$ cat src/rtl/cpu_pkg.sv
// Shared CPU datapath types: default word/register-file sizes and the
// clear-sequencer state encoding used by the register file.
package cpu_pkg;

   localparam int word_size = 8;
   localparam int reg_size  = 4;

   typedef logic [word_size-1:0]         word;
   typedef logic [$clog2(reg_size)-1:0]  regAddr;

   typedef enum logic [0:0] {
      CLR_IDLE  = 1'b0,
      CLR_SWEEP = 1'b1
   } clr_state_e;

endpackage

$ cat src/rtl/reg_file_clr_fsm.sv
// Bulk-clear sequencer: on a clear request, walks every register index once,
// overriding the array write path with a zero write per edge.
module reg_file_clr_fsm
   import cpu_pkg::*;
#(
   parameter int DEPTH = 4,
   parameter int AW    = 2
) (
   input  logic          clk,
   input  logic          rst_n,
   input  logic          clr_req,
   output logic          clr_busy,
   output logic          clr_we,
   output logic [AW-1:0] clr_addr
);

   localparam logic [AW-1:0] LAST = AW'(DEPTH - 1);

   clr_state_e    state;
   logic [AW-1:0] cnt;
   logic          busy;

   // Sweep state, index counter and registered busy flag
   always_ff @(posedge clk or negedge rst_n) begin
      if (!rst_n) begin
         state <= CLR_IDLE;
         cnt   <= {AW{1'b0}};
         busy  <= 1'b0;
      end else begin
         case (state)
            CLR_IDLE: begin
               if (clr_req) begin
                  state <= CLR_SWEEP;
                  cnt   <= {AW{1'b0}};
                  busy  <= 1'b1;
               end else begin
                  busy  <= 1'b0;
               end
            end
            CLR_SWEEP: begin
               if (cnt == LAST) begin
                  state <= CLR_IDLE;
                  cnt   <= {AW{1'b0}};
                  busy  <= 1'b0;
               end else begin
                  cnt   <= cnt + {{(AW-1){1'b0}}, 1'b1};
               end
            end
            default: begin
               state <= CLR_IDLE;
               cnt   <= {AW{1'b0}};
               busy  <= 1'b0;
            end
         endcase
      end
   end

   assign clr_busy = busy;
   assign clr_we   = (state == CLR_SWEEP);
   assign clr_addr = cnt;

endmodule

$ cat src/rtl/reg_file_mp.sv
// Multi-port register file: NRD registered read ports, two prioritised write ports,
// optional zero register and bulk clear. Define REG_FILE_BYPASS_EN for write-to-read forwarding.
module reg_file_mp
   import cpu_pkg::*;
#(
   parameter int WIDTH    = 8,
   parameter int DEPTH    = 4,
   parameter int NRD      = 2,
   parameter int ZERO_REG = 0,
   localparam int AW      = (DEPTH > 1) ? $clog2(DEPTH) : 1
) (
   input  logic                 clk,
   input  logic                 rst_n,
   input  logic [NRD*AW-1:0]    rd_addr,
   output logic [NRD*WIDTH-1:0] rd_data,
   input  logic [1:0]           wr_en,
   input  logic [2*AW-1:0]      wr_addr,
   input  logic [2*WIDTH-1:0]   wr_data,
   input  logic                 clr_req,
   output logic                 clr_busy
);

   localparam logic [AW:0] DEPTH_W = (AW + 1)'(DEPTH);

   logic [WIDTH-1:0] regs [DEPTH];
   logic             clr_we;
   logic [AW-1:0]    clr_addr;
   logic [1:0]       wr_ok;

   function automatic logic in_range(input logic [AW-1:0] a);
      return ({1'b0, a} < DEPTH_W);
   endfunction

   function automatic logic is_zero_reg(input logic [AW-1:0] a);
      return (ZERO_REG != 0) && (a == {AW{1'b0}});
   endfunction

   reg_file_clr_fsm #(
      .DEPTH (DEPTH),
      .AW    (AW)
   ) u_clr (
      .clk      (clk),
      .rst_n    (rst_n),
      .clr_req  (clr_req),
      .clr_busy (clr_busy),
      .clr_we   (clr_we),
      .clr_addr (clr_addr)
   );

   // A user write is accepted only outside the sweep and to a writable address
   always_comb begin
      wr_ok = 2'b00;
      for (int k = 0; k < 2; k++) begin
         if (wr_en[k] && !clr_we && in_range(wr_addr[k*AW +: AW]) &&
             !is_zero_reg(wr_addr[k*AW +: AW])) begin
            wr_ok[k] = 1'b1;
         end else begin
            wr_ok[k] = 1'b0;
         end
      end
   end

   // Storage array; port 1 is applied last so it wins a same-address collision
   always_ff @(posedge clk or negedge rst_n) begin
      if (!rst_n) begin
         for (int i = 0; i < DEPTH; i++) begin
            regs[i] <= {WIDTH{1'b0}};
         end
      end else if (clr_we) begin
         regs[clr_addr] <= {WIDTH{1'b0}};
      end else begin
         for (int k = 0; k < 2; k++) begin
            if (wr_ok[k]) begin
               regs[wr_addr[k*AW +: AW]] <= wr_data[k*WIDTH +: WIDTH];
            end
         end
      end
   end

   for (genvar g = 0; g < NRD; g++) begin : g_rd
      logic [AW-1:0]    ra;
      logic [WIDTH-1:0] rd_next;
      logic [WIDTH-1:0] rd_q;

      assign ra = rd_addr[g*AW +: AW];

      // Read-port next value; the zero register overrides any forwarding
      always_comb begin
         rd_next = {WIDTH{1'b0}};
         if (!in_range(ra) || is_zero_reg(ra)) begin
            rd_next = {WIDTH{1'b0}};
`ifdef REG_FILE_BYPASS_EN
         end else if (wr_ok[1] && (wr_addr[AW +: AW] == ra)) begin
            rd_next = wr_data[WIDTH +: WIDTH];
         end else if (wr_ok[0] && (wr_addr[0 +: AW] == ra)) begin
            rd_next = wr_data[0 +: WIDTH];
`endif
         end else begin
            rd_next = regs[ra];
         end
      end

      // Registered read data, one cycle after the address is sampled
      always_ff @(posedge clk or negedge rst_n) begin
         if (!rst_n) begin
            rd_q <= {WIDTH{1'b0}};
         end else begin
            rd_q <= rd_next;
         end
      end

      assign rd_data[g*WIDTH +: WIDTH] = rd_q;
   end

endmodule

$ cat config.mk
export PLATFORM = asap7
export DESIGN_NAME = reg_file_mp
export DESIGN_NICKNAME = d
export VERILOG_FILES = /design/src/rtl/cpu_pkg.sv /design/src/rtl/reg_file_clr_fsm.sv /design/src/rtl/reg_file_mp.sv
export SDC_FILE = /design/constraint.sdc
export NUM_CORES = 1
export LEC_CHECK = 0
export BUFFER_PORTS_ARGS = -buffer_cell BUFx2_ASAP7_75t_R
export CAP_MARGIN = 20
export CORE_MARGIN = 3
export CORE_UTILIZATION = 55
export CORNER = BC
export CTS_BUF_LIST = BUFx8_ASAP7_75t_R
export DETAILED_ROUTE_END_ITERATION = 8
export PLACE_DENSITY = 0.76
export SLEW_MARGIN = 20
export SYNTH_ARGS = -nofsm -noshare
export SYNTH_HDL_FRONTEND = slang
export SYNTH_SLANG_ARGS = --single-unit
$ cat constraint.sdc
# times in ps, capacitances in fF
create_clock -name clk -period 160 [get_ports clk]
set_input_delay 0 -clock clk [delete_from_list [all_inputs] [get_ports clk]]
set_output_delay 0 -clock clk [all_outputs]
set_load 2 [all_outputs]
==> Word level (Yosys, flattened, before mapping) <==
Index checks and enable logic that the tools add are counted.
{ "totals": {"out_inout_bits": 17, "ramBits": 0, "input_bits": 29, "latchBits": 0, "wordCells": 63, "memories": 0, "rom_bits": 0, "regBits": 52} }
{ "classes": {"magnitude_cmp": 8, "n_reduce_logical": 6, "n_div": 0, "mul": 0, "n_mux": 28, "bitwise": 8, "eq_ne": 3, "n_addsub": 1, "n_shift": 0} }
{ "op_table": {"columns": ["op", "count"], "rows": [
  ["2-to-1 mux 32 bit", 4],
  ["bitwise mux 32 bit", 2],
  ["2-to-1 mux 8 bit", 7],
  ["demux 8 bit (select 2 bit)", 3],
  ["AND 32 bit", 1],
  ["binary-select mux 8 bit (select 2 bit)", 2],
  ["inverter 32 bit", 1],
  ["greater-or-equal comparator 3 bit, second input constant", 5],
  ["inverter 2 -> 3 bit", 5],
  ["< comparator 3 x 1 -> 1 bit, second input constant", 3],
  ["logical AND 1 bit", 5],
  ["2-to-1 mux 1 bit", 5],
  ["2-to-1 mux 2 bit", 2],
  ["inequality test 2 bit, second input constant", 2],
  ["case mux 1 bit (2 select lines)", 2],
  ["case mux 2 bit (2 select lines)", 1],
  ["adder 2 x 1 -> 2 bit, second input constant", 1],
  ["== test 2 bit, second input constant", 1],
  ["logical NOT 1 bit", 1],
  ["inverter 1 bit", 1]
]} }

==> Depth between registers and ports, before layout <==
Gate-level depths: netlist of run 1.
{ "depth": {"ltp_word": 11, "ltp_mapped": 7, "ltp_nobuf": 4} }

==> By module <==
Synthesis of run 1 repeated with hierarchy kept, for this count alone.
{ "hier_totals": {"cells_unflattened": 426, "hier_area_um2": 58.160} }
{ "modules_own_cells": {"columns": ["mod", "area_each_um2", "n_inst", "cells_each", "seq_area_each_um2"], "rows": [
  ["reg_file_mp", 55.156, 1, 406, 18.196],
  ["reg_file_clr_fsm", 3.003, 1, 20, 1.516]
]} }

==> Worst setup path after synthesis of run 1 <==
Ideal clock, no wire load.
{ "synth_path": {"kind": "register -> register", "startpoint": "register u_clr.state, in the netlist u_clr.clr_we", "endpoint": "register regs[22] (netlist name)", "arrival_time_ps": 158.9, "required_ps": 154.2, "stages_incl_launch_ff": 8, "path_buffers": 3, "period_less_slack_ps": 164.7, "setup_slack_ps": -4.7, "setup_ps": 5.8, "path_cell_list": "DFFASRHQNx1 > BUFx6f > AND3x1 > BUFx6f > BUFx12f > AOI21x1 > OA211x2 > AO221x1"} }
{ "synth_via": {"elab_chain_cells": 8, "elab_cells_between_ends": 10, "classes_between": "mux (7); reduce/logical (3)"} }
{ "synth_lines": {"columns": ["element", "line_no", "source"], "rows": [
  ["from (decl)", "reg_file_clr_fsm.sv:19", "clr_state_e state;"],
  ["from (signal assigned)", "reg_file_clr_fsm.sv:26", "state <= CLR_IDLE;"],
  ["from (signal assigned)", "reg_file_clr_fsm.sv:33", "state <= CLR_SWEEP;"],
  ["from (signal assigned)", "reg_file_clr_fsm.sv:42", "state <= CLR_IDLE;"],
  ["logical NOT 1 bit", "reg_file_mp.sv:54", "if (wr_en[k] && !clr_we && in_range(wr_addr[k*AW +: AW]) &&"],
  ["logical AND 1 bit", "reg_file_mp.sv:54", null],
  ["2-to-1 mux 1 bit", "reg_file_mp.sv:54", null],
  ["2-to-1 mux 32 bit", "reg_file_mp.sv:73", "if (wr_ok[k]) begin"],
  ["2-to-1 mux 32 bit", "reg_file_mp.sv:69", "end else if (clr_we) begin"],
  ["bitwise mux 32 bit", "reg_file_mp.sv:74", "regs[wr_addr[k*AW +: AW]] <= wr_data[k*WIDTH +: WIDTH];"],
  ["2-to-1 mux 32 bit", "reg_file_mp.sv:73", null],
  ["2-to-1 mux 32 bit *", "reg_file_mp.sv:69", null],
  ["to (signal, indexed assignment)", "reg_file_mp.sv:67", "regs[i] <= {WIDTH{1'b0}};"],
  ["to (signal, indexed assignment)", "reg_file_mp.sv:70", "regs[clr_addr] <= {WIDTH{1'b0}};"],
  ["to (signal, indexed assignment)", "reg_file_mp.sv:74", null],
  ["to (decl)", "reg_file_mp.sv:25", "logic [WIDTH-1:0] regs [DEPTH];"]
]} }
Every way passes the cells marked *; elsewhere a longest branch is shown, timed or not. The select of a mux whose other input is x is not followed.
A chain may end at the register's enable or synchronous reset.

==> Final worst setup path of run 1 <==
{ "layout_path": {"startpoint": "register u_clr.state, in the netlist u_clr.clr_we", "endpoint": "register regs[25] (netlist name)"} }
The elaborated chain is that of the path after synthesis.

==> impl_metrics.py, run 1 <==
metrics = {
    "critical_path": {
        "ff2ff_setup_slack_ps": -2,
        "worst-path-buf-inv": 1,
        "timing.rr.start": "u_clr.clr_we$_DFF_PN0_",
        "cp-start-kind": "flip-flop",
        "criticalPathCategory": "reg2reg",
        "crit_arrival_ps": 185,
        "cpPeakStageDelay_ps": 51,
        "end_kind": "flip-flop",
        "r2r_cells": 4,
        "worstPathRequired_ps": 183,
        "crit_chain": "BUFx2 > AND4x2 > AO21x1 > AO22x1",
        "r2r-end": "regs[25]$_DFF_PN0_",
        "slowest_stage": "DFFASRHQNx1",
        "crit_family": "flip-flops",
        "cp_max_fo": 8,
    },
    "sta": {
        "clock_skew_ps": 2.93,
        "whs_ps": 2.86,
        "fin_tns_setup_ps": -3.15,
        "setup_ws_ps": -1.83,
        "finalMaxSlewViolations": 0,
        "setup_viol": 5,
        "rsz0062_at_grt": "yes",
        "post-route-min-period_ps": 162,
        "fin_crit_sh_pct": 101,
        "hold_viol_final": 0,
        "slew_headroom_pct": 67.5,
        "worstMarginPinSlew_ps": 104,
        "fmax_mhz": 6180,
    },
    "cts": {
        "clkSlewWorstSetupHoldPaths_ps": 15,
        "worstSkewPairLatency_ps": 38,
        "clockRootBuffer": "BUFx8",
        "cts_sinks": 52,
        "cts_tree": "done",
        "clockBufferDepth": 2,
        "cts_buffers": 5,
        "htree_levels": 2,
    },
    "grt": {
        "grt_usage_pct": 5.51,
        "grt_pass1_wl_um": 1780,
        "grt.overflow.total": 0,
        "grt_pass1_vias": 3536,
        "grt_max_degree": 53,
    },
    "synth": {
        "syn_area_um2": 51.0,
        "synth_top_area_share_pct": 38.7,
        "synth_seq_cells": 52,
        "syn_area_per_cell_um2": 0.132,
        "async_reset_ff_share_pct": 100,
        "yosysTopAreaCell": "DFFASRHQNx1",
        "synthTopCellsByArea": "DFFASRHQNx1 39%, AO21x1 14%, AO22x1 6.4%",
        "synth_cell_types": 28,
        "yosysWarnings": 1,
        "synth_ff_type": "DFFASRHQNx1",
        "ys_seq_area_share_pct": 38.7,
        "syn_inst": 386,
    },
    "layout": {
        "multi_input_area_um2": 26.8,
        "seq_area_um2": 19.7,
        "drive_gt1_share_pct": 34.8,
        "final_net_count": 541,
        "diodes": 0,
        "synthToLayoutAreaGrowth_pct": 21.3,
        "fillers": 474,
    },
    "floorplanning": {
        "die_area_um2": 244,
        "initial_utilization_pct": 58.1,
        "num_rows": 34,
        "die-height_um": 15.6,
        "die_w_um": 15.6,
        "core_um2": 87.7,
        "io_pins": 46,
    },
    "route": {
        "drt_iter0_drc": 73,
        "wl_um": 1150,
        "viasPerCell": 6.95,
        "drt-pass1-iter-count": 3,
        "vias": 4033,
        "drc": 0,
        "ant_nets": 0,
        "wl_per_cell_um": 1.98,
    },
    "min_path": {
        "hold_end": "u_clr.clr_we$_DFF_PN0_",
        "hp-start": "clr_req",
        "hold_class": "in2reg",
        "hold-path-cell-count": 4,
    },
    "place": {
        "pre_cts_ws_ps": 0.601,
        "gp_congestion": 0.524,
        "dpl.hpwl_um": 903,
        "port_buffers": 45,
    },
    "status": {
        "outcome": "finished with violations",
        "violations": "setup timing",
    },
    "pwr": {
        "irDropWorstVdd_mv": 11.4,
        "p_per_area_mw_per_mm2": 39000,
        "p_total_uw": 2410,
        "p_leak_uw": 0.0301,
    },
    "flow_run": {
        "cap_violations": 0,
    },
}
==> worst max path at each step <==
| stage | from | end | slack, ps | cells past startpoint |
|---|---|---|---|---|
| finish | u_clr.clr_we$_DFF_PN0_ | regs[25]$_DFF_PN0_ | -2 | 4 |
| floorplan | u_clr.clr_we$_DFF_PN0_ | regs[22]$_DFF_PN0_ | -4 | 7 |
| global route | u_clr.clr_we$_DFF_PN0_ | regs[24]$_DFF_PN0_ | -4 | 5 |
| global placement | u_clr.clr_we$_DFF_PN0_ | regs[26]$_DFF_PN0_ | 2 | 5 |
| detailed placement | u_clr.clr_we$_DFF_PN0_ | regs[5]$_DFF_PN0_ | 0.6 | 5 |
| CTS | u_clr.clr_we$_DFF_PN0_ | regs[23]$_DFF_PN0_ | 2 | 5 |
==> Yosys cell counts, types with 2 or more instances <==
library cell  instances
BUFx2                18
AND2x2                2
OA211x2              24
INVx1                56
AND4x1                4
AO32x1                7
BUFx3                 2
OR3x1                 5
AO221x1               8
NOR2x1               17
OR2x2                 8
AND3x1                3
NAND2x1              19
OA31x2                8
AO21x1               81
OAI21x1               2
DFFASRHQNx1          52
BUFx6f                3
AOI21x1              10
AO22x1               25
OA21x2               25
==> cells by family after synthesis <==
logic type	Yosys count	share of synthesized area, %
AO/OA/AOI/OAI	190	40.9
XOR/XNOR	1	0.315
buffers and inverters	82	9.41
flip-flops	52	38.7
other	1	0.0858
AND/OR/NAND/NOR	60	10.6
==> state kept, by name, indices dropped and copies added, names as in the netlist <==
name and count:
u_clr.clr_busy 1, u_clr.clr_addr 2, g_rd.rd_q 16, u_clr.clr_we 1
regs 32
==> routing by layer <==
metal	global-route usage, %	vias to the layer above	wire, um
M1	-	1571	-
M2	12.0	2179	413
M3	10.8	258	555
M4	2.31	25	134
M5	1.67	0	42
M6	0	0	0
M7	0	-	0
==> per-stage QoR <==
stage               utilization, %  cells  area (um2)
global placement              66.0    542        57.9
finish                        70.5    580        61.8
CTS                           69.2    573        60.7
floorplan                        -    437        53.2
detailed placement            66.0    542        57.9
global route                  70.5    580        61.8
==> repair_timing <==
action | in CTS | in global routing
setup buffers | 0 | 4
endpoints found under the setup margin | 24 | 28
resized for setup | 3 | 14
hold buffers | 24 | 1
hold endpoints to repair | 103 | 2
pin swaps | 0 | 2
cloned | 0 | 2
==> area by class of cell <==
class	count	share of cell area, %
inverters	58	4.24
repair buffers	91	12.0
well taps	68	3.21
flip-flops and latches	52	31.9
tie cells	52	3.68
clock inverters	2	0.236
clock buffers	5	1.41
multi-input cells	252	43.3
==> cell usage in the layout, fill, tap and decap left out, drive strengths merged <==
cell type,instances
OR4,1
OA211,24
NAND2,19
AOI21,10
AO21,81
AND2,2
NOR2,17
AO22,25
OR3,5
OA21,26
OAI21,2
AO32,7
BUF,96
XNOR2,1
OA31,8
NAND3,1
INV,60
AND3,3
AO221,8
DFFASRHQN,52
AND4,4
TIEHI,52
OR2,8
==> report_power, final <==
part / internal, uW / switching (uW)
Sequential: 638 / 157
Clock: 149 / 161
Combinational: 712 / 597
Total: 1500 / 915
==> worst min-delay path, delay by kind of cell <==
kind	cells	cell delay, ps
AOI/OAI and AO/OA	1	15
buffers and inverters	3	38
No activity file was read; power rests on OpenSTA's default activity.
==> run 2: changes to the inputs <==
--- a/config.mk
+++ b/config.mk
@@ -12,7 +12,7 @@
 export CORNER = BC
 export CTS_BUF_LIST = BUFx8_ASAP7_75t_R
 export DETAILED_ROUTE_END_ITERATION = 8
-export PLACE_DENSITY = 0.76
+export PLACE_DENSITY = 0.8
 export SLEW_MARGIN = 20
 export SYNTH_ARGS = -nofsm -noshare
 export SYNTH_HDL_FRONTEND = slang
==> run 2 against run 1 <==
Effect of this change:
- die area did not move
- via count rose by 0.25%
- clock power fell by 5%
- sequential power barely moved
- the flow still finishes with violations (setup timing)
- sequential share of layout area fell by 0.30 points
- critical path depth rose by 1
- combinational power rose by 3%
- global-route usage rose by 0.35 points
- largest cell class unchanged
- wire length rose by 3.8%
- critical endpoint is now regs[24]$_DFF_PN0_
==> impl_metrics.py, run 2 (synthesis results as in run 1) <==
metrics = {
    "floorplanning": {
        "initial_utilization_pct": 58.1,
        "num_rows": 34,
        "die_area_um2": 244,
        "die-height_um": 15.6,
        "io_pins": 46,
        "die_w_um": 15.6,
        "core_um2": 87.7,
    },
    "layout": {
        "drive_gt1_share_pct": 35.0,
        "top_register": "regs",
        "largest_register_ffs": 32,
        "diodes": 0,
        "final_net_count": 544,
        "final_area_um2": 62.4,
        "synthToLayoutAreaGrowth_pct": 22.5,
        "final_cell_mix": "81 x AO21x1, 71 x BUFx2, 56 x INVx1",
        "layout_commonest_cell": "AO21x1",
        "fillers": 457,
    },
    "pwr": {
        "p_leak_uw": 0.0307,
        "irDropWorstVdd_mv": 10.2,
        "p_per_area_mw_per_mm2": 39100,
    },
    "sta": {
        "slew_headroom_pct": 78.2,
        "fin_crit_sh_pct": 104,
        "hold_viol_final": 0,
        "post-route-min-period_ps": 166,
        "worstMarginPinSlew_ps": 69.7,
        "setup_ws_ps": -5.78,
        "finalMaxSlewViolations": 0,
        "clock_skew_ps": 2.51,
        "fmax_mhz": 6030,
        "rsz0062_at_grt": "yes",
        "setup_viol": 32,
    },
    "cts": {
        "clockRootBuffer": "BUFx8",
        "htree_levels": 2,
        "cts_sinks": 52,
        "cts_tree": "done",
        "cts_buffers": 5,
        "clkSlewWorstSetupHoldPaths_ps": 14,
        "worstSkewPairLatency_ps": 37,
        "clockBufferDepth": 2,
    },
    "route": {
        "ant_nets": 0,
        "drt_iter0_drc": 83,
        "drt-pass1-iter-count": 4,
        "vias": 4043,
        "wl_per_cell_um": 2.04,
        "viasPerCell": 6.93,
        "drc": 0,
        "wl_um": 1190,
    },
    "grt": {
        "grt_busiest_layer": "M2",
        "grt_pass1_vias": 3632,
        "grt_use_m2_pct": 12.4,
        "grt.overflow.total": 0,
        "grt_pass1_wl_um": 1880,
        "grt_max_degree": 37,
        "use_m4_pct": 2.67,
        "grt_usage_pct": 5.85,
        "grtUsagem3_pct": 11.6,
    },
    "critical_path": {
        "crit_cells": 5,
        "crit_family": "flip-flops",
        "slowest_stage": "DFFASRHQNx1",
        "criticalPathCategory": "reg2reg",
        "crit_path_start": "u_clr.clr_we$_DFF_PN0_",
        "end_kind": "flip-flop",
        "crit_arrival_ps": 189,
        "r2r-end": "regs[24]$_DFF_PN0_",
        "worst-path-buf-inv": 2,
        "crit_chain": "BUFx6f > BUFx12f > AOI21x1 > AO21x1 > AO22x1",
        "crit_end": "regs[24]$_DFF_PN0_",
        "cp_max_fo": 8,
        "ff2ff_setup_slack_ps": -6,
        "worstPathRequired_ps": 184,
        "cpPeakStageDelay_ps": 56,
        "timing.rr.start": "u_clr.clr_we$_DFF_PN0_",
        "r2r_cells": 5,
        "cp-start-kind": "flip-flop",
    },
    "place": {
        "dpl.hpwl_um": 943,
        "gp_congestion": 0.528,
        "dpl_cell_area_um2": 58.2,
        "port_buffers": 45,
        "pre_cts_ws_ps": -9.04,
    },
    "min_path": {
        "hold_class": "in2async",
    },
    "status": {
        "violations": "setup timing",
        "outcome": "finished with violations",
    },
    "flow_run": {
        "cap_violations": 0,
    },
}
run 2: worst min-delay path, stage by stage:
cell and delay, ps:
BUFx2 10, BUFx2 11, BUFx2 14, BUFx6f 23
run 2: final cells by class:
type	count	area (um2)	share of cell area (%)
multi-input combinational	252	26.8	43.0
inverter	58	2.62	4.20
clock buffer	5	0.875	1.40
sequential	52	19.7	31.6
timing repair buffer	94	8.03	12.9
tie	52	2.27	3.64
tap	68	1.98	3.18
clock inverter	2	0.102	0.164
run 2: metal layers:
metal | vias up | wire [um]
M4 | 27 | 187
M7 | - | 0
M6 | 0 | 0
M2 | 2144 | 387
M3 | 295 | 569
M1 | 1577 | -
M5 | 0 | 46
run 2: what timing repair did:
| item | CTS | global route |
|---|---|---|
| gates resized for setup | 20 | 3 |
| setup buffers | 4 | 0 |
| pin swaps | 3 | 1 |
| hold buffers | 25 | 0 |
| hold endpoints to repair | 67 | 0 |
| setup endpoints to repair | 32 | 32 |
| cloned | 2 | 1 |
run 2: metrics by stage:
stage | util [%] | power [uW] | setup TNS [ps] | hold slack [ps] | cells
2_1_floorplan | - | 1830 | -7.80 | -16.9 | 437
3_3_place_gp | 66.4 | 2020 | -120 | 9.77 | 545
3_5_place_dp | 66.4 | 2040 | -216 | 10.8 | 545
4_1_cts | 71.1 | 2440 | -28.6 | 1.06 | 583
5_1_grt | 71.1 | 2530 | -212 | 2.19 | 583
6_report | 71.1 | 2440 | -132 | 0.259 | 583
run 2: worst min-delay path by stage:
| stage | end | from | slack (ps) |
|---|---|---|---|
| floorplan | g_rd[0].rd_q[0]$_DFF_PN0_ | rst_n | -17 |
| global placement | regs[8]$_DFF_PN0_ | rst_n | 10 |
| detailed placement | regs[2]$_DFF_PN0_ | rst_n | 11 |
| CTS | g_rd[0].rd_q[3]$_DFF_PN0_ | rst_n | 1 |
| global route | u_clr.clr_busy$_DFFE_PN0P_ | clr_req | 2 |
| finish | g_rd[0].rd_q[2]$_DFF_PN0_ | rst_n | 0.3 |
run 2: where the power goes:
| group | leakage [uW] | total [uW] | switching [uW] | internal, uW |
|---|---|---|---|---|
| clock network | 0.000810 | 296 | 150 | 146 |
| logic | 0.0244 | 1350 | 612 | 741 |
| registers | 0.00548 | 794 | 155 | 639 |
| total | 0.0307 | 2440 | 916 | 1520 |
==> run 3: changes to the inputs <==
--- a/config.mk
+++ b/config.mk
@@ -16,4 +16,6 @@
 export SLEW_MARGIN = 20
 export SYNTH_ARGS = -nofsm -noshare
 export SYNTH_HDL_FRONTEND = slang
+export SYNTH_HIERARCHICAL = 1
+export SYNTH_MINIMUM_KEEP_SIZE = 0
 export SYNTH_SLANG_ARGS = --single-unit
==> run 3 against run 2 <==
Effect of this change:
- combinational power shrank 8%
- critical endpoint is now regs[19]$_DFF_PN0_
- synthesized cell count up 10%
- clock-buffer cell count rose by 1
- maximum frequency shrank 0.96%
- the run still ends with setup timing unresolved
==> impl_metrics.py, run 3 <==
metrics = {
    "status": {
        "outcome": "finished with violations",
        "violations": "setup timing",
    },
    "floorplanning": {
        "die_area_um2": 265,
        "io_pins": 46,
        "die_w_um": 16.3,
        "core_um2": 102,
        "num_rows": 37,
        "initial_utilization_pct": 57.0,
        "die-height_um": 16.3,
    },
    "grt": {
        "grt_max_degree": 33,
        "grt_pass1_wl_um": 2150,
        "grt_pass1_vias": 4071,
        "grt.overflow.total": 0,
        "grt_usage_pct": 6.17,
    },
    "layout": {
        "fillers": 493,
        "diodes": 0,
        "seq_area_um2": 19.7,
        "layout_commonest_cell": "BUFx2",
        "multi_input_area_um2": 31.2,
        "final_net_count": 581,
        "final_cell_mix": "80 x BUFx2, 74 x INVx1, 52 x DFFASRHQNx1, 52 x TIEHIx1, 48 x AO21x1",
        "top_register": "regs",
        "final_core_util_pct": 67.5,
        "drive_gt1_share_pct": 36.7,
        "largest_register_ffs": 32,
        "synthToLayoutAreaGrowth_pct": 18.2,
    },
    "critical_path": {
        "cp_max_fo": 8,
        "worst-path-buf-inv": 2,
        "worstPathRequired_ps": 184,
        "crit_arrival_ps": 191,
        "cpPeakStageDelay_ps": 53,
        "cp-start-kind": "flip-flop",
        "crit_family": "flip-flops",
        "end_kind": "flip-flop",
        "crit_chain": "INVx3 > OR4x1 > BUFx6f > AOI221x1 > AO221x2",
        "slowest_stage": "DFFASRHQNx1",
        "crit_path_start": "u_clr/clr_we$_DFF_PN0_",
        "timing.rr.start": "u_clr/clr_we$_DFF_PN0_",
        "criticalPathCategory": "reg2reg",
    },
    "route": {
        "wl_m3_um": 719,
        "wl_um": 1380,
        "vias": 4563,
        "dr_wl_m4_um": 177,
        "ant_nets": 0,
        "wl_per_cell_um": 2.20,
        "viasPerCell": 7.28,
        "wl_m2_um": 443,
        "drc": 0,
        "drt_iter0_drc": 125,
        "drt-pass1-iter-count": 4,
    },
    "synth": {
        "syn_area_per_cell_um2": 0.137,
        "yosysWarnings": 33,
        "synth_fa_ha_area_share_pct": 0,
        "synth-compound-area-share_pct": 38.4,
        "synthTopCellsByArea": "DFFASRHQNx1 34%, AO21x1 7.4%, AOI221x1 5.6%",
        "synth.most_common_cell": "INVx1",
        "synth_seq_cells": 52,
        "async_reset_ff_share_pct": 100,
        "syn_inst": 426,
        "synth-simple-area-share_pct": 14.8,
        "syn_area_um2": 58.2,
        "synth_comb_area_leader": "compound AO/OA/AOI/OAI gates",
        "yosysTopAreaCell": "DFFASRHQNx1",
        "synth_ff_type": "DFFASRHQNx1",
        "netlist_top_cells_count": "72 x INVx1, 52 x DFFASRHQNx1, 49 x AO21x1, 33 x NOR2x1, 24 x AOI21x1",
        "synth_top_area_share_pct": 33.9,
        "synth_xor_area_share_pct": 0.301,
        "ys_seq_area_share_pct": 33.9,
        "synth_cell_types": 35,
    },
    "place": {
        "dpl.hpwl_um": 1070,
        "port_buffers": 45,
        "gp_congestion": 0.562,
    },
    "sta": {
        "hold_viol_final": 0,
        "slew_headroom_pct": 66.2,
        "setup_ws_ps": -7.38,
        "post-route-min-period_ps": 167,
        "setup_viol": 32,
        "fin_crit_sh_pct": 105,
        "clock_skew_ps": 3.78,
        "fin_tns_setup_ps": -145,
        "finalMaxSlewViolations": 0,
        "worstMarginPinSlew_ps": 108,
        "fmax_mhz": 5970,
        "rsz0062_at_grt": "yes",
    },
    "pwr": {
        "power_frac_seq_pct": 31.7,
        "p_int_uw": 1370,
        "power_switching_uw": 947,
        "irDropWorstVdd_mv": 9.35,
        "pwr-share-comb_pct": 53.5,
        "clock_power_share_pct": 14.8,
        "p_sw_share_pct": 40.9,
        "p_per_area_mw_per_mm2": 33700,
        "p_total_uw": 2320,
        "p_leak_uw": 0.0331,
    },
    "cts": {
        "htree_levels": 2,
        "clockBufferDepth": 2,
        "cts_tree": "done",
        "clockRootBuffer": "BUFx8",
        "cts_sinks": 52,
        "worstSkewPairLatency_ps": 40,
        "clkSlewWorstSetupHoldPaths_ps": 17,
        "cts_buffers": 5,
    },
    "min_path": {
        "hp-start": "wr_data[2]",
        "hold_class": "in2reg",
    },
    "flow_run": {
        "cap_violations": 0,
    },
}
## run 3: cell count changes after synthesis, moves of 9 or more
| cell | delta |
|---|---|
| AOI21x1 | +14 |
| OA21x2 | -13 |
| AO22x1 | -25 |
| AO22x2 | +9 |
| AO21x1 | -32 |
| INVx1 | +16 |
| NOR2x1 | +16 |
| OR5x1 | +16 |
| AOI221x1 | +16 |
| OAI22x1 | +9 |
| AO221x2 | +13 |
## run 3: cell families after synthesis
group,count (synthesis)
AO/OA/AOI/OAI,168
XOR/XNOR,1
buffers and inverters,114
flip-flops,52
other,2
AND/OR/NAND/NOR,89
## run 3: worst reg2reg max path, stage by stage (launching register included)
cell and delay (ps):
DFFASRHQNx1 53, INVx3 18, OR4x1 30, BUFx6f 17
AOI221x1 15, AO221x2 20
## run 3: layer usage
| layer | global-route usage [%] | share of wire (%) | vias up |
|---|---|---|---|
| M6 | 0 | 0 | 0 |
| M3 | 13.0 | 52 | 321 |
| M7 | 0 | 0 | - |
| M2 | 12.5 | 32 | 2501 |
| M4 | 2.76 | 13 | 34 |
| M5 | 1.45 | 2.9 | 0 |
| M1 | - | - | 1707 |
## run 3: final timing paths
kind	to	slack, ps	depth (start not counted)
max	regs[19]$_DFF_PN0_	-7	5
min	regs[2]$_DFF_PN0_	1	4
max reg2reg	regs[19]$_DFF_PN0_	-7	5
min reg2reg	regs[30]$_DFF_PN0_	41	1
max in group asynchronous	regs[24]$_DFF_PN0_	116	5
min in group asynchronous	regs[18]$_DFF_PN0_	9	5
## run 3: layout make-up
cell class	count	share of cell area, %
multi-input combinational	258	45.4
sequential	52	28.7
timing repair buffer	102	12.3
inverter	80	5.43
tie	52	3.31
tap	74	3.14
clock buffer	6	1.53
clock inverter	2	0.191
timing repair inverter	1	0.0636
## run 3: power by group through the flow
stage	Sequential, uW	Combinational, uW	Clock (uW)
global route	745	1290	355
global placement	740	1170	0
finish	736	1240	342
CTS	736	1230	342
detailed placement	743	1190	0
floorplan	720	1020	0
## run 3: repair_timing
action / 4_1_cts / 5_1_grt
setup buffers: 1 / 0
hold buffers: 35 / 0
cloned: 2 / 1
gates resized for setup: 4 / 3
pin swaps: 12 / 1
endpoints found under the setup margin: 16 / 32
hold endpoints to repair: 60 / 0
## run 3: through the flow
step | hold slack (ps) | worst slack, ps | instances | cell area (um2)
floorplan | -16.9 | -7.77 | 476 | 60.6
global placement | 16.2 | 1.32 | 580 | 64.6
detailed placement | 16.0 | -2.29 | 580 | 64.6
CTS | 1.53 | -4.18 | 626 | 68.6
global route | 2.32 | -10.5 | 627 | 68.8
finish | 1.13 | -7.38 | 627 | 68.8
